$ cat src/rtl/dht11_pkg.sv
// rtl/dht11_pkg.sv - shared states, timing defaults and helpers for the DHT11 responder
package dht11_pkg;

    typedef enum logic [2:0] {
        IDLE,
        HOST_LOW,
        RESP_DELAY,
        ACK_LOW,
        ACK_HIGH,
        BIT_LOW,
        BIT_HIGH,
        END_LOW
    } state_e;

    localparam int unsigned DEF_CLK_PER_US   = 50;
    localparam int unsigned DEF_START_MIN_US = 18000;
    localparam int unsigned DEF_RESP_DELAY_US = 30;
    localparam int unsigned DEF_ACK_LOW_US   = 80;
    localparam int unsigned DEF_ACK_HIGH_US  = 80;
    localparam int unsigned DEF_BIT_LOW_US   = 50;
    localparam int unsigned DEF_ZERO_HIGH_US = 26;
    localparam int unsigned DEF_ONE_HIGH_US  = 70;
    localparam int unsigned DEF_END_LOW_US   = 50;

    localparam int unsigned FRAME_BITS = 40;
    localparam int          US_W       = 16;

    // True on the last cycle of a phase of dur microseconds: the microsecond
    // currently in progress is the one that completes the duration.
    function automatic logic phase_end(input logic [US_W-1:0] elapsed,
                                       input logic            tick,
                                       input logic [US_W-1:0] dur);
        return tick && (({1'b0, elapsed} + 17'd1) >= {1'b0, dur});
    endfunction

    function automatic logic [7:0] checksum(input logic [7:0] a, input logic [7:0] b,
                                            input logic [7:0] c, input logic [7:0] d);
        return a + b + c + d;
    endfunction

endpackage

$ cat src/rtl/dht11_responder_us_timer.sv
// rtl/dht11_responder_us_timer.sv - cycle prescaler plus saturating microsecond counter
module us_timer
    import dht11_pkg::*;
#(
    parameter int unsigned CLK_PER_US = DEF_CLK_PER_US
) (
    input  logic            clock,
    input  logic            reset,
    input  logic            clear,
    input  logic            enable,
    output logic [US_W-1:0] elapsed_us,
    output logic            tick
);

    localparam logic [15:0] CYC_LAST = 16'(CLK_PER_US - 1);

    logic [15:0]     cyc_q, cyc_d;
    logic [US_W-1:0] us_q, us_d;

    assign tick       = enable && (cyc_q == CYC_LAST);
    assign elapsed_us = us_q;

    always_comb begin
        cyc_d = cyc_q;
        us_d  = us_q;
        if (clear) begin
            cyc_d = '0;
            us_d  = '0;
        end else if (enable) begin
            if (cyc_q == CYC_LAST) begin
                cyc_d = '0;
                if (us_q != '1) begin
                    us_d = us_q + 1'b1;
                end
            end else begin
                cyc_d = cyc_q + 16'd1;
            end
        end
    end

    always_ff @(posedge clock) begin
        if (!reset) begin
            cyc_q <= '0;
            us_q  <= '0;
        end else begin
            cyc_q <= cyc_d;
            us_q  <= us_d;
        end
    end

endmodule

$ cat src/rtl/dht11_responder.sv
// rtl/dht11_responder.sv - DHT11 sensor-side responder driving the single-wire line via dir/send
module dht11_responder
    import dht11_pkg::*;
#(
    parameter int unsigned CLK_PER_US    = DEF_CLK_PER_US,
    parameter int unsigned START_MIN_US  = DEF_START_MIN_US,
    parameter int unsigned RESP_DELAY_US = DEF_RESP_DELAY_US,
    parameter int unsigned ACK_LOW_US    = DEF_ACK_LOW_US,
    parameter int unsigned ACK_HIGH_US   = DEF_ACK_HIGH_US,
    parameter int unsigned BIT_LOW_US    = DEF_BIT_LOW_US,
    parameter int unsigned ZERO_HIGH_US  = DEF_ZERO_HIGH_US,
    parameter int unsigned ONE_HIGH_US   = DEF_ONE_HIGH_US,
    parameter int unsigned END_LOW_US    = DEF_END_LOW_US
) (
    input  logic       clock,
    input  logic       reset,
    input  logic       read,
    output logic       dir,
    output logic       send,
    input  logic [7:0] hum_int,
    input  logic [7:0] hum_dec,
    input  logic [7:0] temp_int,
    input  logic [7:0] temp_dec,
    output logic       busy,
    output logic       done
);

    localparam logic [US_W-1:0] START_US  = US_W'(START_MIN_US);
    localparam logic [US_W-1:0] RESP_US   = US_W'(RESP_DELAY_US);
    localparam logic [US_W-1:0] ACKL_US   = US_W'(ACK_LOW_US);
    localparam logic [US_W-1:0] ACKH_US   = US_W'(ACK_HIGH_US);
    localparam logic [US_W-1:0] BITL_US   = US_W'(BIT_LOW_US);
    localparam logic [US_W-1:0] ZERO_US   = US_W'(ZERO_HIGH_US);
    localparam logic [US_W-1:0] ONE_US    = US_W'(ONE_HIGH_US);
    localparam logic [US_W-1:0] ENDL_US   = US_W'(END_LOW_US);
    localparam logic [5:0]      LAST_BIT  = 6'(FRAME_BITS - 1);

    state_e          state_q, state_d;
    logic [1:0]      sync_q, sync_d;
    logic [39:0]     shift_q, shift_d;
    logic [5:0]      bit_cnt_q, bit_cnt_d;
    logic            dir_q, dir_d;
    logic            send_q, send_d;
    logic            busy_q, busy_d;
    logic            done_q, done_d;
    logic            timer_clear;
    logic            timer_en;
    logic            tick;
    logic            rd_s;
    logic [US_W-1:0] elapsed_us;

    assign rd_s     = sync_q[1];
    assign sync_d   = {sync_q[0], read};
    assign timer_en = (state_q != IDLE);

    us_timer #(
        .CLK_PER_US(CLK_PER_US)
    ) u_timer (
        .clock     (clock),
        .reset     (reset),
        .clear     (timer_clear),
        .enable    (timer_en),
        .elapsed_us(elapsed_us),
        .tick      (tick)
    );

    always_comb begin
        state_d     = state_q;
        shift_d     = shift_q;
        bit_cnt_d   = bit_cnt_q;
        timer_clear = 1'b0;
        done_d      = 1'b0;
        unique case (state_q)
            IDLE: begin
                if (!rd_s) begin
                    state_d     = HOST_LOW;
                    timer_clear = 1'b1;
                end
            end
            HOST_LOW: begin
                if (rd_s) begin
                    timer_clear = 1'b1;
                    if (elapsed_us >= START_US) begin
                        state_d   = RESP_DELAY;
                        shift_d   = {hum_int, hum_dec, temp_int, temp_dec,
                                     checksum(hum_int, hum_dec, temp_int, temp_dec)};
                        bit_cnt_d = '0;
                    end else begin
                        state_d = IDLE;
                    end
                end
            end
            RESP_DELAY: begin
                if (phase_end(elapsed_us, tick, RESP_US)) begin
                    state_d     = ACK_LOW;
                    timer_clear = 1'b1;
                end
            end
            ACK_LOW: begin
                if (phase_end(elapsed_us, tick, ACKL_US)) begin
                    state_d     = ACK_HIGH;
                    timer_clear = 1'b1;
                end
            end
            ACK_HIGH: begin
                if (phase_end(elapsed_us, tick, ACKH_US)) begin
                    state_d     = BIT_LOW;
                    timer_clear = 1'b1;
                end
            end
            BIT_LOW: begin
                if (phase_end(elapsed_us, tick, BITL_US)) begin
                    state_d     = BIT_HIGH;
                    timer_clear = 1'b1;
                end
            end
            BIT_HIGH: begin
                // The bit on the wire is always the MSB of the shift register.
                if (phase_end(elapsed_us, tick, shift_q[39] ? ONE_US : ZERO_US)) begin
                    timer_clear = 1'b1;
                    shift_d     = {shift_q[38:0], 1'b0};
                    bit_cnt_d   = bit_cnt_q + 6'd1;
                    state_d     = (bit_cnt_q == LAST_BIT) ? END_LOW : BIT_LOW;
                end
            end
            END_LOW: begin
                if (phase_end(elapsed_us, tick, ENDL_US)) begin
                    state_d     = IDLE;
                    timer_clear = 1'b1;
                    done_d      = 1'b1;
                end
            end
            default: begin
                state_d = IDLE;
            end
        endcase

        dir_d  = state_d inside {ACK_LOW, ACK_HIGH, BIT_LOW, BIT_HIGH, END_LOW};
        send_d = !(state_d inside {ACK_LOW, BIT_LOW, END_LOW});
        busy_d = !(state_d inside {IDLE, HOST_LOW});
    end

    always_ff @(posedge clock) begin
        if (!reset) begin
            state_q   <= IDLE;
            sync_q    <= 2'b11;
            shift_q   <= '0;
            bit_cnt_q <= '0;
            dir_q     <= 1'b0;
            send_q    <= 1'b1;
            busy_q    <= 1'b0;
            done_q    <= 1'b0;
        end else begin
            state_q   <= state_d;
            sync_q    <= sync_d;
            shift_q   <= shift_d;
            bit_cnt_q <= bit_cnt_d;
            dir_q     <= dir_d;
            send_q    <= send_d;
            busy_q    <= busy_d;
            done_q    <= done_d;
        end
    end

    assign dir  = dir_q;
    assign send = send_q;
    assign busy = busy_q;
    assign done = done_q;

endmodule

$ cat config.mk
export PLATFORM = ihp-sg13g2
export DESIGN_NAME = dht11_responder
export DESIGN_NICKNAME = d
export VERILOG_FILES = /design/src/rtl/dht11_pkg.sv /design/src/rtl/dht11_responder_us_timer.sv /design/src/rtl/dht11_responder.sv
export SDC_FILE = /design/constraint.sdc
export NUM_CORES = 1
export LEC_CHECK = 0
export ABC_AREA = 1
export BUFFER_PORTS_ARGS = -buffer_cell sg13g2_buf_1
export CAP_MARGIN = 20
export CORE_MARGIN = 24
export CORE_UTILIZATION = 45
export CTS_BUF_LIST = sg13g2_buf_8
export CTS_CLUSTER_SIZE = 5
export DETAILED_ROUTE_END_ITERATION = 16
export PLACE_DENSITY = 0.64
export SYNTH_ARGS = -nofsm -noshare
export SYNTH_HDL_FRONTEND = slang
export SYNTH_SLANG_ARGS = --single-unit
$ cat constraint.sdc
create_clock -name clock -period 2.2 [get_ports clock]
set_clock_uncertainty 0.05 [all_clocks]
set_input_delay 0.33 -clock clock [delete_from_list [all_inputs] [get_ports clock]]
set_output_delay 0.33 -clock clock [all_outputs]
set_load 0.005 [all_outputs]
# Word level (Yosys, flattened, before mapping)
# Cells that the tools add are included.
word_totals:
  register_bits: 87
  in_bits: 35
  output_inout_bits: 4
  wordCells: 90
classes:
  n_addsub: 7
  n_lt_le_gt_ge: 5
  n_eq_ne: 19
  mux: 28
  bitwise_logic: 1
  reduce_logical: 20
op_table:
  columns: ["cell", "count"]
  rows:
  - ["$mux W40", 3]
  - ["$pmux W40 S2", 1]
  - ["$add A16 B1 Y16 const B", 2]
  - ["$add A8 B8 Y8", 3]
  - ["$eq A3 B3 Y1 const B", 8]
  - ["$mux W3", 8]
  - ["$pmux W3 S8", 1]
  - ["$mux W6", 3]
  - ["$add A16 B1 Y17 const B", 1]
  - ["$ge A17 B5 Y1 const B", 1]
  - ["$ge A17 B6 Y1 const B", 1]
  - ["$ge A17 B7 Y1", 1]
  - ["$ge A17 B7 Y1 const B", 1]
  - ["$eq A16 B6 Y1 const B", 1]
  - ["$ge A16 B15 Y1 const B", 1]
  - ["$mux W16", 1]
  - ["$ne A16 B16 Y1 const B", 1]
  - ["$pmux W6 S2", 1]
  - ["$eq A3 B2 Y1 const B", 3]
  - ["$mux W7", 1]
  - ["$add A6 B1 Y6 const B", 1]
  - ["$eq A3 B1 Y1 const B", 2]
  - ["$eq A6 B6 Y1 const B", 1]
  - ["$logic_not A3 Y1", 2]
  - ["14 further kinds", 31]

# Longest topological paths before layout
depth:
  ltp_word: 8
  mapped_depth: 21
  depth_no_buf: 20

# By module
# From an unflattened synthesis, not the netlist that was laid out.
hier_totals:
  cells_unflattened: 683
  hier_area_um2: 9526.4
modules_own_cells:
  columns: ["mod", "n_inst", "cells_per_inst", "area_per_inst_um2", "seq_area_each_um2"]
  rows:
  - ["dht11_responder", 1, 470, 6472.7, 2694.4]
  - ["us_timer", 1, 213, 3053.6, 1567.6]

# Worst setup path before layout
# No wires, ideal clock.
synth_path:
  kind: "reg-to-reg"
  startpoint: "register u_timer.us_q[0], in the netlist u_timer.elapsed_us[0]"
  endpoint: "register u_timer.us_q[14], in the netlist u_timer.elapsed_us[14]"
  setup_time_ps: 139
  arrival_time_ps: 1635
  required_ps: 2011
  setup_slack_ps: 376
  stages_incl_launch_ff: 18
  n_path_buf: 2
  synth_period_minus_slack_ps: 1824
  cell_sequence: "dfrbpq_1 > nand2_2 > nor2_2 > nand2_2 > nor2_2 > nand2_2 > nor2_2 > nand2_2 > xnor2_1 > nand4_1 > nor4_2 > nand2_1 > and2_1 > inv_1 > o21ai_1 > buf_2 > buf_2 > nor4_1"
synth_between:
  elab_chain_len: 6
  word_cells_on_any_way: 18
  cone_classes: "2 x add/sub; 4 x order compare; 1 x eq/ne; 5 x mux; 6 x reduce/logical"
synth_rtl:
  columns: ["item", "line", "source"]
  rows:
  - ["from (decl)", "dht11_responder_us_timer.sv:18", "logic [US_W-1:0] us_q, us_d;"]
  - ["from (signal assigned)", "dht11_responder_us_timer.sv:47", "us_q <= us_d;"]
  - ["$add A16 B1 Y17", "dht11_pkg.sv:33", "return tick && (({1'b0, elapsed} + 17'd1) >= {1'b0, dur});"]
  - ["$ge A17 B5 Y1 (tied with other cells)", "dht11_pkg.sv:33", null]
  - ["$logic_and A1 B1 Y1", "dht11_pkg.sv:33", null]
  - ["$mux W1 (on tied branches)", null, null]
  - ["$pmux W1 S6", "dht11_responder.sv:73", "unique case (state_q)"]
  - ["$reduce_or A2 Y1 (no line)", null, null]
# Parallel ways exist; a longest one is shown, timed or not.
# A chain may end at the register's enable or synchronous reset.

# Final worst setup path
layout_path:
  startpoint: "register u_timer.us_q[1], in the netlist u_timer.elapsed_us[1]"
  endpoint: "register u_timer.cyc_q[0]"
layout_between:
  elab_chain_len: 6
  word_cells_on_any_way: 15
  cone_classes: "1 x add/sub; 4 x order compare; 5 x mux; 5 x reduce/logical"
layout_rtl:
  columns: ["item", "line", "source"]
  rows:
  - ["$add A16 B1 Y17 *", "dht11_pkg.sv:33", null]
  - ["$ge A17 B5 Y1 (tied with other cells)", "dht11_pkg.sv:33", null]
  - ["$logic_and A1 B1 Y1", "dht11_pkg.sv:33", null]
  - ["$mux W1 (on tied branches)", null, null]
  - ["$pmux W1 S6 *", "dht11_responder.sv:73", null]
  - ["$reduce_or A2 Y1 (no line) *", null, null]
  - ["to (signal assigned)", "dht11_responder_us_timer.sv:46", "cyc_q <= cyc_d;"]
  - ["to (decl)", "dht11_responder_us_timer.sv:17", "logic [15:0] cyc_q, cyc_d;"]
# Mark *: on every way between the ends. The rest lies on a longest branch, timed or not.

==> metrics.csv <==
stage;metric;value;unit
routing;antenna-violating nets left;0;
floorplanning;tap cells;0;
logic_synthesis;dominant cell by count in the synthesized netlist;a21oi_1;
routing;DRT iter0 DRCs;254;
critical_path;Crit Reg-Reg Endpoint;u_timer.cyc_q[0];
layout;area grow syn2layout;20.9;%
global_route;GRT overflow;0;
floorplanning;Die ar.;37900;µm²
sta;max_slew headroom;87.3;%
placed_design;hpwl dp;14500;µm
layout;Post-Layout Cell Count;881;
routing;Via Count;4947;
flow_run;# Max-Cap Violations;0;
global_route;Metal2 Resource Use GR;16.7;%
critical_path;crit path DAT;2160;ps
logic_synthesis;Yosys top cell by area;dfrbpq_1;
critical_path;worst-path maximum fanout;7;
clock_network;clock-pin slew of the registers on the worst-case setup and hold paths;30;ps
global_route;initial antenna violation count;0;
power_and_ir_drop;peak supply drop;6270;µV
global_route;busiest grt layer;Metal2;
sta;Final setup viols;0;
routing;final WL;19000;µm
critical_path;Worst R2R Path Depth;18;
clock_network;CTS root buf;buf_8;
logic_synthesis;Syn. warnings;1;
global_route;largest net degree at the start of global routing;17;
placed_design;IO Port Bufs;38;
outcome;status;complete, but fails checks;
outcome;failing checks;max-fanout violations;
hold_path;Hold WC Path Type;in -> reg;
critical_path;critical setup path kind;reg -> reg;
hold_path;Hold Crit Depth;2;
routing;Via density;5.62;
layout;share of layout cells above drive strength 1;12.7;%
routing;DRC errors left;0;
sta;RSZ-0062 raised after global routing;yes;
global_route;GR Util Metal3;9.95;%
logic_synthesis;leading post-synthesis cells by cell area;dfrbpq_1, a21oi_1, xnor2_1;
floorplanning;IO Count;39;
logic_synthesis;Mapped Cells;676;
sta;shortest period the worst path allows;2110;ps
sta;Final Max Tran Viols;0;
sta;Fmax;473;MHz
floorplanning;die width;195;µm
global_route;vias in the first global route;4957;
clock_network;H-Tree Depth;4;
sta;setup ws final;86.0;ps
clock_network;CTS hold repair buffers;0;
layout;Final #Nets;909;
placed_design;dpl ws;-118;ps
sta;max-fanout violation count;1;
clock_network;clk buf depth;2;
clock_network;TritonCTS clock tree;built;
critical_path;CP required;2250;ps
floorplanning;row count;38;
sta;Fin. Hold Viols;0;
logic_synthesis;register bit total from synthesis;87;
layout;# diodes;0;
hold_path;Hold Startpoint;read;
logic_synthesis;Synth top area share;44.1;%
clock_network;CTS buffer count;17;
power_and_ir_drop;LEAKAGE;626;nW
logic_synthesis;Mapped Avg Cell Area;14.3;µm²
power_and_ir_drop;PwrDens;295;nW/µm²
critical_path;Setup crit end kind;flop;
logic_synthesis;Netlist cell types;33;
sta;Final period util;96.1;%
global_route;first-pass GRT wire length;29500;µm
global_route;Metal4 Use GR;0.0918;%
critical_path;FF-to-FF Start;u_timer.elapsed_us[1];
clock_network;clock latency on the worst-skew pair;230;ps
logic_synthesis;mapped cell area;9680;µm²
floorplanning;Die Y-Extent;195;µm
critical_path;startpoint types;flop;
logic_synthesis;Synth Flop Type;dfrbpq_1;
global_route;total track usage;6.51;%
logic_synthesis;register area share after synthesis;44.1;%
placed_design;Placed Cells;817;
hold_path;Hold Path Sink;sync_q[0];
floorplanning;core area;21000;µm²
floorplanning;initial core utilization;46.0;%
sta;Worst-Margin Slew;320;ps
routing;wire length per cell;21.5;µm
clock_network;CTS Sinks;87;
routing;TritonRoute pass-1 iters;4;
logic_synthesis;Post-synth top cells;a21oi_1, dfrbpq_1, nand2_1;
placed_design;RePlAce Congestion;0.519;
critical_path;R2R Setup Slk;90;ps
## cell type report
| class | instances | area, µm² |
|---|---|---|
| fillers | 1232 | 9330 |
| multi-input cells | 484 | 4830 |
| flip-flops and latches | 87 | 4270 |
| repair buffers | 128 | 1130 |
| tie cells | 87 | 631 |
| clock buffers | 17 | 401 |
| inverters | 69 | 385 |
| clock inverters | 9 | 49.0 |
## flip-flops by register name, indices dropped and copies added, names as in the netlist
| register | cells |
|---|---|
| shift_q | 40 |
| u_timer.cyc_q | 16 |
| u_timer.elapsed_us | 16 |
| bit_cnt_q | 6 |
| state_q | 3 |
| sync_q | 2 |
| busy | 1 |
| dir | 1 |
| done | 1 |
| send | 1 |
## cells by family (layout without fill, tap and decap cells)
logic type	Yosys count	in the layout	share of synthesized area, %
flops	87	87	44.1
compound gates	164	164	15.8
xor+xnor	46	46	6.90
buf+inv	104	223	7.84
other cells	1	87	0.0750
simple gates	274	274	25.3
## per-stage QoR
step           hold slack, ps  instance area [µm²]  utilization (%)  setup TNS (ps)  power [mW]
2_1_floorplan             203                10300                -               0        2.39
3_3_place_gp              212                10600             50.4               0        2.45
3_5_place_dp              217                10600             50.4           -1180        2.46
4_1_cts                   183                11200             53.5          -0.663        3.46
5_1_grt                   183                11700             55.6           -3090        3.57
6_report                  201                11700             55.6               0        3.45
## placed cells by master, fill, tap and decap left out
cell type	instances
and2_2	2
nor3_1	29
nor4_1	10
xnor2_1	41
inv_2	5
o21ai_1	52
tiehi	87
or4_1	1
a22oi_1	22
nand2b_1	15
nand3_1	25
buf_8	26
nand3b_1	2
dfrbpq_1	83
nand4_1	5
a21oi_1	86
nor2b_2	4
buf_2	12
nor2_2	16
xor2_1	5
dfrbpq_2	4
a21o_1	1
and3_2	1
or2_1	3
nor4_2	12
and3_1	1
buf_4	5
and2_1	5
nand2_2	12
nor2_1	36
nor3_2	8
buf_1	102
nor2b_1	5
nand2_1	80
a21oi_2	3
inv_1	73
nand2b_2	2
## worst max-delay path by stage
stage                                      from                     end  slack (ps)  cells after the start
after floorplan           u_timer.elapsed_us[0]  u_timer.elapsed_us[14]         380                     17
after global placement    u_timer.elapsed_us[0]            bit_cnt_q[4]         120                     17
after detailed placement  u_timer.elapsed_us[1]            bit_cnt_q[4]        -120                     18
after CTS                 u_timer.elapsed_us[1]                    send        -0.7                     19
after global routing      u_timer.elapsed_us[1]        u_timer.cyc_q[0]        -120                     18
final                     u_timer.elapsed_us[1]        u_timer.cyc_q[0]          90                     18
## worst max-delay path, cell delays in order (launching register included)
cell and delay, ps:
dfrbpq_2 200, nand2_2 60, nor2_2 70, nand2_2 60, nor2_2 80, nand2_2 70, nor2_2 90, nand2_2 70
xnor2_1 100, nand4_1 130, nor4_2 140, buf_2 130, o21ai_1 90, nand3_1 80, buf_1 80, o21ai_1 130
buf_2 170, buf_1 90, nor3_2 90
## where the power goes
part / total (mW) / internal (mW) / switching (mW)
Clock: 0.993 / 0.575 / 0.418
Combinational: 0.316 / 0.124 / 0.192
Sequential: 2.14 / 2.14 / 0.00137
Total: 3.45 / 2.84 / 0.611
## metal layers
layer | vias to the layer above | wire (µm) | share of wire [%]
Metal1 | 2660 | - | -
Metal2 | 2173 | 10400 | 55
Metal3 | 114 | 7940 | 42
Metal4 | 0 | 614 | 3.2
Metal5 | - | 0 | 0
## timing repair
item	4_1_cts	5_1_grt
gates resized for setup	14	51
setup endpoints to repair	26	84
setup buffers	19	21
pin swaps	8	24
No activity file was read; power rests on OpenSTA's default activity.
